--- src/rtl/product_accumulator_pkg.sv ---
`default_nettype none
// +--------------------------------------------------------------------------+
// | Module  : product_accumulator_pkg                                        |
// | Purpose : Shared types and default widths for the product accumulator.   |
// |           state_e  - ACCUM (taking products) / HOLD (result presented)   |
// |           DEF_*    - default product, accumulator and counter widths     |
// | Rev     : 1.0  initial release                                           |
// +--------------------------------------------------------------------------+
package product_accumulator_pkg;

  typedef enum logic [0:0] {
    ST_ACCUM = 1'b0,
    ST_HOLD  = 1'b1
  } state_e;

  localparam int DEF_PROD_W = 8;
  localparam int DEF_ACC_W  = 16;
  localparam int DEF_CNT_W  = 8;

endpackage : product_accumulator_pkg
`default_nettype wire

--- src/rtl/product_accumulator_sat_add.sv ---
`default_nettype none
// +--------------------------------------------------------------------------+
// | Module  : product_accumulator_sat_add                                    |
// | Purpose : Combinational unsigned saturating adder.                       |
// |           a   [W-1:0]    accumulator operand                             |
// |           b   [OP_W-1:0] addend, zero-extended to W bits                 |
// |           sum [W-1:0]    a+b, clamped to all ones on carry-out           |
// |           ovf            carry-out of the unclamped sum                  |
// | Rev     : 1.0  initial release                                           |
// +--------------------------------------------------------------------------+
module product_accumulator_sat_add #(
  parameter int W    = 16,
  parameter int OP_W = 8
) (
  input  logic [W-1:0]    a,
  input  logic [OP_W-1:0] b,
  output logic [W-1:0]    sum,
  output logic            ovf
);

  // One extra bit captures the carry; OP_W <= W so the extension is non-empty.
  logic [W:0] b_ext;
  logic [W:0] full;

  assign b_ext = {{(W + 1 - OP_W){1'b0}}, b};
  assign full  = {1'b0, a} + b_ext;
  assign ovf   = full[W];
  assign sum   = full[W] ? {W{1'b1}} : full[W-1:0];

endmodule : product_accumulator_sat_add
`default_nettype wire

--- src/rtl/product_accumulator.sv ---
`default_nettype none
// +--------------------------------------------------------------------------+
// | Module  : product_accumulator                                            |
// | Purpose : Sums a stream of multiplier products into a saturating         |
// |           accumulator; a group closed by prod_last is presented as a     |
// |           registered result until the consumer takes it.                 |
// | Ports   : clk, rst            clock, async active-high reset             |
// |           prod_data/valid/    product input handshake, prod_last ends    |
// |           last/ready          the group                                  |
// |           clear               abort the current group (ACCUM only)       |
// |           acc_data/count/     result: saturated sum, saturated product   |
// |           overflow            count, sticky saturation flag              |
// |           acc_valid/ready     result handshake                           |
// | Rev     : 1.0  initial release                                           |
// +--------------------------------------------------------------------------+
module product_accumulator
  import product_accumulator_pkg::*;
#(
  parameter int PROD_W = DEF_PROD_W,
  parameter int ACC_W  = DEF_ACC_W,
  parameter int CNT_W  = DEF_CNT_W
) (
  input  logic              clk,
  input  logic              rst,
  input  logic [PROD_W-1:0] prod_data,
  input  logic              prod_valid,
  input  logic              prod_last,
  output logic              prod_ready,
  input  logic              clear,
  output logic [ACC_W-1:0]  acc_data,
  output logic [CNT_W-1:0]  acc_count,
  output logic              acc_overflow,
  output logic              acc_valid,
  input  logic              acc_ready
);

  state_e             state_q, state_d;
  logic [ACC_W-1:0]   acc_q, acc_d;
  logic [CNT_W-1:0]   cnt_q, cnt_d;
  logic               ovf_q, ovf_d;

  logic [ACC_W-1:0]   acc_sum;
  logic               acc_sat;
  logic [CNT_W-1:0]   cnt_sum;
  logic               cnt_sat;
  logic               accept;

  product_accumulator_sat_add #(
    .W    (ACC_W),
    .OP_W (PROD_W)
  ) u_acc_add (
    .a   (acc_q),
    .b   (prod_data),
    .sum (acc_sum),
    .ovf (acc_sat)
  );

  product_accumulator_sat_add #(
    .W    (CNT_W),
    .OP_W (1)
  ) u_cnt_add (
    .a   (cnt_q),
    .b   (1'b1),
    .sum (cnt_sum),
    .ovf (cnt_sat)
  );

  // prod_ready is a function of state and clear only, so a clear cycle
  // cannot also accept a product.
  assign prod_ready = (state_q == ST_ACCUM) && !clear;
  assign accept     = prod_valid && prod_ready;

  always_comb begin
    state_d = state_q;
    acc_d   = acc_q;
    cnt_d   = cnt_q;
    ovf_d   = ovf_q;
    case (state_q)
      ST_ACCUM: begin
        if (clear) begin
          acc_d = '0;
          cnt_d = '0;
          ovf_d = 1'b0;
        end else if (accept) begin
          acc_d = acc_sum;
          // Once the counter has hit its ceiling it simply holds there.
          cnt_d = cnt_sat ? cnt_q : cnt_sum;
          ovf_d = ovf_q | acc_sat;
          if (prod_last) begin
            state_d = ST_HOLD;
          end
        end
      end
      ST_HOLD: begin
        // clear has no effect here: a presented result is never withdrawn.
        if (acc_ready) begin
          acc_d   = '0;
          cnt_d   = '0;
          ovf_d   = 1'b0;
          state_d = ST_ACCUM;
        end
      end
      default: begin
        state_d = ST_ACCUM;
      end
    endcase
  end

  always_ff @(posedge clk or posedge rst) begin
    if (rst) begin
      state_q <= ST_ACCUM;
      acc_q   <= '0;
      cnt_q   <= '0;
      ovf_q   <= 1'b0;
    end else begin
      state_q <= state_d;
      acc_q   <= acc_d;
      cnt_q   <= cnt_d;
      ovf_q   <= ovf_d;
    end
  end

  // acc_valid comes straight from the state register, never from acc_ready.
  assign acc_valid    = (state_q == ST_HOLD);
  assign acc_data     = acc_q;
  assign acc_count    = cnt_q;
  assign acc_overflow = ovf_q;

endmodule : product_accumulator
`default_nettype wire

--- config.mk ---
export PLATFORM = ihp-sg13g2
export DESIGN_NAME = product_accumulator
export DESIGN_NICKNAME = d
export VERILOG_FILES = /design/src/rtl/product_accumulator_pkg.sv /design/src/rtl/product_accumulator_sat_add.sv /design/src/rtl/product_accumulator.sv
export SDC_FILE = /design/constraint.sdc
export NUM_CORES = 1
export LEC_CHECK = 0
export BUFFER_PORTS_ARGS = -buffer_cell sg13g2_buf_2
export CORE_MARGIN = 24
export CORE_UTILIZATION = 50
export CTS_BUF_LIST = sg13g2_buf_16
export DETAILED_ROUTE_END_ITERATION = 10
export PLACE_DENSITY = 0.81
export SYNTH_ARGS = -nofsm -noshare
export SYNTH_HDL_FRONTEND = slang
export SYNTH_HIERARCHICAL = 1
export SYNTH_SLANG_ARGS = --single-unit
--- constraint.sdc ---
create_clock -name clk -period 3.15 [get_ports clk]
set_input_delay 0.315 -clock clk [delete_from_list [all_inputs] [get_ports clk]]
set_output_delay 0.315 -clock clk [all_outputs]
set_load 0.01 [all_outputs]
; After elaboration in Yosys (flattened, before gate mapping)
; Cells that the tools add are included.
[totals]
out_inout_bits = 27
inputBits = 14
regBits = 26
[classes]
add_sub_neg = 2
n_reduce_logical = 5
bitwise_logic = 2
eq_ne = 3
mux = 19
[op_table]
columns = op, n
row1 = two-way mux 16 bit, 4
row2 = two-way mux 8 bit, 4
row3 = one-hot mux 16 bit (2 select lines), 1
row4 = adder 16 x 8 -> 17 bit, 1
row5 = one-hot mux 8 bit (2 select lines), 1
row6 = "adder 8 x 1 -> 9 bit, second input constant", 1
row7 = two-way mux 1 bit, 7
row8 = "inequality test 3 bit, second input constant", 2
row9 = one-hot mux 1 bit (2 select lines), 2
row10 = AND reduction 3 bit, 1
row11 = logical AND 1 bit, 2
row12 = "inequality test 2 bit, second input constant", 1
row13 = AND reduction 2 bit, 1
row14 = zero test 1 bit, 1
row15 = NOT 1 bit, 1
row16 = bitwise OR 1 bit, 1

; Logic depth before layout (Yosys ltp)
; Gate-level depths: netlist of run 1.
[logic_depth]
ltp_word = 6
depth_mapped = 11

; By module
; The synthesis of run 1 kept the hierarchy.
[modules_own_cells]
columns = module, area_per_inst_um2, cells_per_inst, n_inst
row1 = product_accumulator, 2077.5, 109, 1
row2 = product_accumulator_sat_add at u_acc_add, 1126.6, 116, 1
row3 = product_accumulator_sat_add at u_cnt_add, 306.6, 28, 1

; Worst setup path before layout of run 1
; Ideal clock, no wire load.
[synth_timing]
path_type = input to register
from = in prod_data[0]
to = reg ovf_q (netlist: acc_overflow)
setup_slack_ns = 1.444
t_required_ns = 3.032
cell_stages = 11
arrival_time_ns = 1.587
setup_ns = 0.118
path_buffers = 1
path_cell_list = a21o_1 -> a221oi_1 -> nor2_1 -> a221oi_1 -> nor3_2 -> o21ai_1 -> buf_2 -> inv_1 -> a21o_1 -> a22oi_1 -> inv_1
[synth_via]
elab_chain_len = 5
[synth_lines]
columns = item, line_no
row1 = from (decl), product_accumulator.sv:25  ; input logic [PROD_W-1:0] prod_data,
row2 = adder 16 x 8 -> 17 bit, product_accumulator_sat_add.sv:26  ; assign full = {1'b0, a} + b_ext;
row3 = via acc_sat, product_accumulator.sv:43  ; logic acc_sat;
row4 = bitwise OR 1 bit, product_accumulator.sv:88  ; ovf_d = ovf_q | acc_sat;
row5 = two-way mux 1 bit, product_accumulator.sv:84  ; end else if (accept) begin
row6 = two-way mux 1 bit, product_accumulator.sv:80  ; if (clear) begin
row7 = one-hot mux 1 bit (2 select lines), product_accumulator.sv:78  ; case (state_q)
row8 = to (signal assigned), product_accumulator.sv:119  ; ovf_q <= ovf_d;
row9 = to (decl), product_accumulator.sv:40  ; logic ovf_q, ovf_d;
; The timed path passes the listed nets, and every way through them passes these cells. The select of a mux whose other input is x is not followed.
; A chain may end at the register's enable or synchronous reset.

; Final worst setup path of run 1
; Same ends and word-level chain as after synthesis.

==> out/qor.yml, run 1 <==
run_status:
  status: "finished clean"
layout:
  area_growth_pct: 16.5
  final-seq-area_mm2: 0.00127
  multiInputGateArea_mm2: 0.00193
  nFillCells: 352
  design_area_mm2: 0.00409
  diodes: 0
  layout.nets: 319
  drive_gt1_share_pct: 17.0
synthesis:
  yosysTopAreaCellShare_pct: 36.3
  ys_types: 34
  ys_ff_latch: 26
  synthTopCellsByArea: "dfrbpq_1, o21ai_1, mux2_1, nand3_1, inv_1"
  yosys.cell_count.top_type: "inv_1"
  syn_area_per_cell_um2: 13.9
  synth_top_area_cell: "dfrbpq_1"
  synth_area_mm2: 0.00351
  synth_warnings: 5
  ys_seq_area_share_pct: 36.3
  synth-main-ff-cell: "dfrbpq_1"
  synth_common_cells: "inv_1, o21ai_1, dfrbpq_1"
  postSynthCellCount: 253
worst_setup_path:
  timing.rr.end: "acc_overflow"
  start_kind: "primary input"
  criticalPathCategory: "primary input to register"
  r2r_cells: 10
  r2r-start: "acc_data[0]"
  cp_max_fo: 8
  crit_required_ps: 3170
  end_kind: "register"
  arrival_ps: 2040
  reg2reg_slack_ps: 1140
placement:
  gp_congestion: 0.504
  dp_slack_ps: 1010
  dpl_cell_area_mm2: 0.00385
  io_buffers: 40
  hpwlAfterDp_um: 5350
floorplanning:
  dieArea_mm2: 0.0174
  start_util_pct: 53.0
  io_pins: 41
  die_x_um: 132
  core-area_mm2: 0.00663
  num_rows: 21
  die_h_um: 132
  tapcell.inserted: 0
worst_hold_path:
  hold_path_depth: 2
  hp-class: "register to register"
  hold_path.startpoint: "acc_data[3]"
  worst_hold_path.endpoint: "acc_data[3]"
sta:
  rsz0062_at_grt: "no"
  setup_viol: 0
  worst_slack_ps: 1130
  min_period_ps: 2020
  clock_skew_ps: 1.54
  drv_fanout: 0
  maxSlewViolCount: 0
  tightest_slew_ps: 351
  finalHoldViolCount: 0
  max_slew_margin_pct: 86.0
  fin_crit_sh_pct: 64.2
  fmax_ghz: 0.494
  fin_setup_tns_ps: 0
grt:
  antenna_found_initial: 0
  grt_max_degree: 9
  grtUsageTotal_pct: 5.67
  grt_pass1_vias: 1855
  grt_pass1_wl_um: 11200
  grt_overflow: 0
routing:
  wire_per_inst_um: 22.5
  drtIter0Drc: 150
  wl_um: 6870
  via_per_inst: 6.13
  firstDrtPassIters: 4
  antenna_left: 0
  drc: 0
  vias: 1870
power_and_ir_drop:
  cellPowerDensity_mw_per_mm2: 234
  leakagePower_uw: 0.183
  max-vdd-ir-drop_v: 0.00117
cts:
  cts_max_path_buffers: 2
  cts_root_buf: "buf_16"
  cts-hold-fix-buffers: 0
  clk_latency_ps: 140
  clk_transition_reported_paths_ps: 20
  cts_buffers: 5
  tritoncts: "done"
  cts_setup_buffers: 0
  cts-htree-levels: 2
  postCtsResizedCells: 0
  clock_sinks: 26
flow_run:
  cap_violations: 0
[stage by stage]
stage	std cells	hold WS, ps	util (%)	power (uW)
finish	305	330	61.7	957
CTS	305	330	61.7	961
global route	305	345	61.7	994
detailed placement	298	321	58.1	627
global placement	298	318	58.1	623
floorplan	256	321	-	585
[routing by layer]
metal | wire length [um] | global-route usage, % | vias to the layer above
Metal2 | 3630 | 14.6 | 829
Metal3 | 2980 | 8.72 | 63
Metal1 | - | - | 976
Metal5 | 7 | 0 | -
Metal4 | 250 | 0.0263 | 2
[report_power, final]
group	switching, uW	internal [uW]
Combinational	77.0	59.6
Sequential	16.4	472
Clock	99.4	233
[layout by cell type (no fill, tap or decap), types with 5 or more instances in the layout]
| cell | Yosys | routed |
|---|---|---|
| nand2_1 | 22 | 22 |
| and2_1 | 13 | 13 |
| o21ai_1 | 31 | 31 |
| nor2_1 | 15 | 15 |
| and3_1 | 6 | 6 |
| buf_1 | 2 | 11 |
| nand2b_1 | 5 | 5 |
| a221oi_1 | 6 | 6 |
| nor3_1 | 8 | 8 |
| mux2_1 | 13 | 13 |
| xnor2_1 | 11 | 11 |
| dfrbpq_1 | 26 | 26 |
| a21oi_1 | 7 | 7 |
| buf_2 | 4 | 40 |
| nand3_1 | 22 | 22 |
| buf_16 | 0 | 5 |
| inv_1 | 32 | 34 |
[kinds of logic after synthesis]
group | share of synthesized area, %
multiplexers | 7.29
flip-flops | 36.3
buffers and inverters | 8.42
other | 0.207
AND/OR/NAND/NOR | 26.2
XOR/XNOR | 5.79
AO/OA/AOI/OAI | 15.8
[layout make-up]
cell class / instances / area share [%]
tie cells: 4 / 0.710
flip-flops and latches: 26 / 31.1
clock inverters: 2 / 0.266
repair buffers: 51 / 10.8
inverters: 32 / 4.26
clock buffers: 5 / 5.54
multi-input cells: 185 / 47.3
[flip-flops by register name, summed over array words and instances (netlist names)]
signal        flops
acc_count         8
acc_data         16
acc_overflow      1
acc_valid         1
[worst max-delay path, cell delays in order]
cell,delay [ps]
buf_2,80
a21o_1,130
a221oi_1,230
nor2_1,140
a221oi_1,320
nor3_2,180
o21ai_1,330
inv_1,90
a21o_1,130
a22oi_1,70
inv_1,40
[worst max path at each step]
stage / start / end / slack (ps) / cells past startpoint
after floorplan: prod_data[0] / acc_overflow / 1440 / 11
after global placement: prod_data[0] / acc_overflow / 1090 / 11
after detailed placement: prod_data[0] / acc_overflow / 1010 / 11
after CTS: prod_data[0] / acc_overflow / 1150 / 11
after global routing: acc_data[0] / acc_overflow / 920 / 10
final: prod_data[0] / acc_overflow / 1130 / 11
No activity file was read; power rests on OpenSTA's default activity.
==> inputs of run 2 (changes only) <==
==> constraint.sdc (replaced) <==
create_clock -name clk -period 2.1 [get_ports clk]
set_input_delay 0.21 -clock clk [delete_from_list [all_inputs] [get_ports clk]]
set_output_delay 0.21 -clock clk [all_outputs]
set_load 0.01 [all_outputs]
==> run 2 against run 1 <==
Die area did not move. Critical path depth fell by 1. Final cell count increased by 1.3%. Non-clock buffer count up 4. First-iteration DRC count fell by 26%. Sequential power grew 50%. Flip-flop and latch count is the same. Clock power rose by 49%. Clock skew about the same. Utilization grew 0.47 points. Largest cell class unchanged.
==> out/qor.yml, run 2 (synthesis gave the netlist of run 1 again) <==
cts:
  cts_buffers: 5
  clk_transition_reported_paths_ps: 20
  tritoncts: "done"
  clk_latency_ps: 140
  postCtsResizedCells: 0
  clock_sinks: 26
  cts_setup_buffers: 0
  cts-hold-fix-buffers: 0
  cts-htree-levels: 2
  cts_max_path_buffers: 2
  cts_root_buf: "buf_16"
sta:
  rsz0062_at_grt: "no"
  clock_skew_ps: 1.79
  drv_fanout: 0
  fmax_ghz: 0.543
  min_period_ps: 1840
  fin_crit_sh_pct: 87.6
  max_slew_margin_pct: 89.0
  finalHoldViolCount: 0
  maxSlewViolCount: 0
  fin_setup_tns_ps: 0
  tightest_slew_ps: 276
  setup_viol: 0
routing:
  drtIter0Drc: 111
  drc: 0
  wire_per_inst_um: 23.0
  vias: 1855
  via_per_inst: 6.00
  antenna_left: 0
  wl_metal3_um: 3100
  wl_um: 7110
  wl_metal4_um: 155
  firstDrtPassIters: 4
  wl_metal2_um: 3850
worst_setup_path:
  reg2reg_slack_ps: 260
  criticalPathCategory: "register to register"
  cp_max_fo: 7
  start_kind: "register"
  crit_required_ps: 2110
  timing.rr.end: "acc_data[3]"
  end_kind: "register"
  r2r-start: "acc_data[0]"
  r2r_cells: 10
  arrival_ps: 1850
worst_hold_path:
  hold_path_depth: 3
  worst_hold_path.endpoint: "acc_valid"
  hp-class: "primary input to register"
  hold_path.startpoint: "prod_last"
grt:
  grtUsageTotal_pct: 5.87
  grt_max_degree: 9
  grt_pass1_wl_um: 11800
  grt_overflow: 0
  grt_pass1_vias: 1890
  antenna_found_initial: 0
floorplanning:
  die_h_um: 132
  io_pins: 41
  start_util_pct: 53.0
  num_rows: 21
  dieArea_mm2: 0.0174
  tapcell.inserted: 0
  core-area_mm2: 0.00663
  die_x_um: 132
placement:
  hpwlAfterDp_um: 5510
  io_buffers: 40
  gp_congestion: 0.512
  dp.cells: 302
layout:
  final_cells: 309
  layout_commonest_cell: "buf_2"
  largest_register_ffs: 16
  final_util_pct: 62.2
  diodes: 0
  layout_common_cells: "buf_2, inv_1, o21ai_1"
  drive_gt1_share_pct: 17.2
  area_growth_pct: 17.4
  layout.nets: 323
power_and_ir_drop:
  leakagePower_uw: 0.180
  cellPowerDensity_mw_per_mm2: 348
  max-vdd-ir-drop_v: 0.00385
run_status:
  status: "finished clean"
flow_run:
  cap_violations: 0
[run 2: cell count changes in the layout (fill, tap and decap cells not counted)]
cell,before,now
buf_2,40,41
buf_1,11,14
[run 2: per-layer routing]
| metal | GRT usage [%] | vias up | part of all wire (%) |
|---|---|---|---|
| Metal1 | - | 989 | - |
| Metal2 | 15.6 | 830 | 54 |
| Metal3 | 8.70 | 36 | 44 |
| Metal4 | 0 | 0 | 2.2 |
| Metal5 | 0 | - | 0 |
[run 2: through the flow]
step	worst slack, ps	hold WS (ps)	cell area (um2)	total power (uW)
after floorplan	460	321	3530	877
after global placement	329	329	3880	939
after detailed placement	243	324	3880	943
after CTS	263	243	4120	1450
after global routing	64.1	256	4120	1500
final	260	254	4120	1440
[run 2: power by group]
| part | internal (uW) | switching, uW |
|---|---|---|
| combinational | 91.7 | 117 |
| clock | 350 | 145 |
| sequential | 707 | 24.9 |
| total | 1150 | 287 |
[run 2: cell type report]
type / count / area, um2
inverter: 32 / 174
multi-input combinational: 185 / 1930
sequential: 26 / 1270
tie: 4 / 29.0
timing repair buffer: 55 / 474
fill: 355 / 2510
clock inverter: 2 / 10.9
clock buffer: 5 / 227
[run 2: how the worst max path moves through the flow]
stage                             from           end  slack (ps)  cells past startpoint
final                      acc_data[0]   acc_data[3]         260                     10
after global routing       acc_data[0]   acc_data[3]          60                     10
after CTS                  acc_data[0]   acc_data[3]         260                     10
after detailed placement  prod_data[0]   acc_data[0]         240                     11
after global placement    prod_data[0]   acc_data[0]         330                     11
after floorplan            acc_data[0]  acc_overflow         460                     11
[run 2: worst max-delay path, stage by stage, from the launching register on]
cell and delay, ps:
dfrbpq_1 210, a21o_1 150, a221oi_1 230, nor2_1 140
a221oi_1 230, nor3_2 160, o21ai_1 270, buf_1 170
nand2_1 60, nand3_1 50, o21ai_1 50
==> inputs of run 3 (changes only) <==
--- a/config.mk
+++ b/config.mk
@@ -11,6 +11,7 @@
 export CTS_BUF_LIST = sg13g2_buf_16
 export DETAILED_ROUTE_END_ITERATION = 10
 export PLACE_DENSITY = 0.81
+export RECOVER_POWER = 100
 export SYNTH_ARGS = -nofsm -noshare
 export SYNTH_HDL_FRONTEND = slang
 export SYNTH_HIERARCHICAL = 1
==> run 3 against run 2 <==
Maximum frequency is 0.83% higher. Utilization fell by 0.90 points. Worst hold slack lost 0.78 ps. First-iteration DRC count increased by 2.7%. Highest routed layer unchanged. Total power shrank 0.47%. Critical path depth unchanged. Final area fell by 1.5%. Clock skew is essentially flat. Non-clock buffer count unchanged. Sequential share of layout area rose by 0.46 points. Via count about the same.
==> out/qor.yml, run 3 (synthesis gave the netlist of run 1 again) <==
placement:
  dpl_cell_area_mm2: 0.00388
  gp_congestion: 0.512
  dp.cells: 302
  io_buffers: 40
  hpwlAfterDp_um: 5510
worst_setup_path:
  end_kind: "register"
  arrival_ps: 1840
  start_kind: "register"
  cp_max_fo: 7
  criticalPathCategory: "register to register"
  crit_required_ps: 2110
floorplanning:
  tapcell.inserted: 0
  core-area_mm2: 0.00663
  dieArea_mm2: 0.0174
  die_h_um: 132
  die_x_um: 132
  num_rows: 21
  start_util_pct: 53.0
  io_pins: 41
power_and_ir_drop:
  leakagePower_uw: 0.179
  switching_power_uw: 286
  power_frac_clock_pct: 34.6
  seqPwrFrac_pct: 51.2
  sw_frac_of_total_pct: 20.0
  combPwrFrac_pct: 14.1
  max-vdd-ir-drop_v: 0.00311
  cellPowerDensity_mw_per_mm2: 352
  internal_power_uw: 1140
layout:
  layout_commonest_cell: "buf_1"
  layout_common_cells: "buf_1, inv_1, o21ai_1"
  diodes: 0
  final_cells: 309
  layout.nets: 323
  final_util_pct: 61.3
  design_area_mm2: 0.00406
  area_growth_pct: 15.7
  drive_gt1_share_pct: 7.44
  largest_register_ffs: 16
routing:
  antenna_left: 0
  vias: 1856
  wl_um: 7080
  drtIter0Drc: 114
  drc: 0
  firstDrtPassIters: 4
  wire_per_inst_um: 22.9
  via_per_inst: 6.01
cts:
  clock_sinks: 26
  cts_root_buf: "buf_16"
  clk_latency_ps: 140
  cts-hold-fix-buffers: 0
  postCtsResizedCells: 0
  cts-htree-levels: 2
  cts_buffers: 5
  cts_max_path_buffers: 2
  tritoncts: "done"
  clk_transition_reported_paths_ps: 20
  cts_setup_buffers: 0
sta:
  maxSlewViolCount: 0
  tightest_slew_ps: 489
  max_slew_margin_pct: 80.5
  drv_fanout: 0
  fin_setup_tns_ps: 0
  setup_viol: 0
  finalHoldViolCount: 0
  fmax_ghz: 0.548
  min_period_ps: 1820
  fin_crit_sh_pct: 86.9
  clock_skew_ps: 2.06
  rsz0062_at_grt: "no"
grt:
  grt_overflow: 0
  grt_pass1_vias: 1890
  grt_max_degree: 9
  grt_pass1_wl_um: 11800
  antenna_found_initial: 0
  grtUsageTotal_pct: 5.87
run_status:
  status: "finished clean"
worst_hold_path:
  hp-class: "primary input to register"
flow_run:
  cap_violations: 0
-- run 3: metal layers --
layer	global-route usage (%)	routed length [um]	vias up
Metal1	-	-	987
Metal2	15.6	3890	833
Metal3	8.70	3040	36
Metal4	0	146	0
Metal5	0	0	-
-- run 3: final timing paths --
check | start | end | slack (ps) | depth (start not counted)
setup / recovery | acc_data[0] | acc_data[3] | 280 | 10
setup reg to reg | acc_data[0] | acc_data[3] | 280 | 10
max in group asynchronous | rst | acc_data[1] | 1140 | 4
hold / removal | prod_last | acc_valid | 250 | 3
min in group asynchronous | rst | acc_data[7] | 460 | 2
hold reg to reg | acc_data[15] | acc_data[15] | 330 | 2
-- run 3: worst max-delay path, cell delays in order, from the launching register on --
cell and delay (ps):
dfrbpq_1 210, a21o_1 150, a221oi_1 230, nor2_1 140, a221oi_1 230, nor3_2 150, o21ai_1 270, buf_1 170
nand2_1 60, nand3_1 50, o21ai_1 50
-- run 3: final cells by class --
type,count,area (um2)
Fill cell,368,2570
Multi-Input combinational cell,185,1930
Sequential cell,26,1270
Timing Repair Buffer,55,423
Clock buffer,5,227
Inverter,32,174
Tie cell,4,29.0
Clock inverter,2,10.9
-- run 3: metrics by stage --
stage                     hold WS [ps]  power, uW  setup slack (ps)
after detailed placement           324        943               243
after CTS                          243       1450               263
after global routing               256       1490              69.4
after global placement             329        939               329
after floorplan                    321        877               460
final                              253       1430               275
-- run 3: power groups by stage --
stage                     Clock (uW)  Combinational, uW  Sequential (uW)
after floorplan                    0                140              737
after global placement             0                202              737
after detailed placement           0                205              738
after CTS                        504                209              733
after global routing             521                232              737
final                            495                202              732
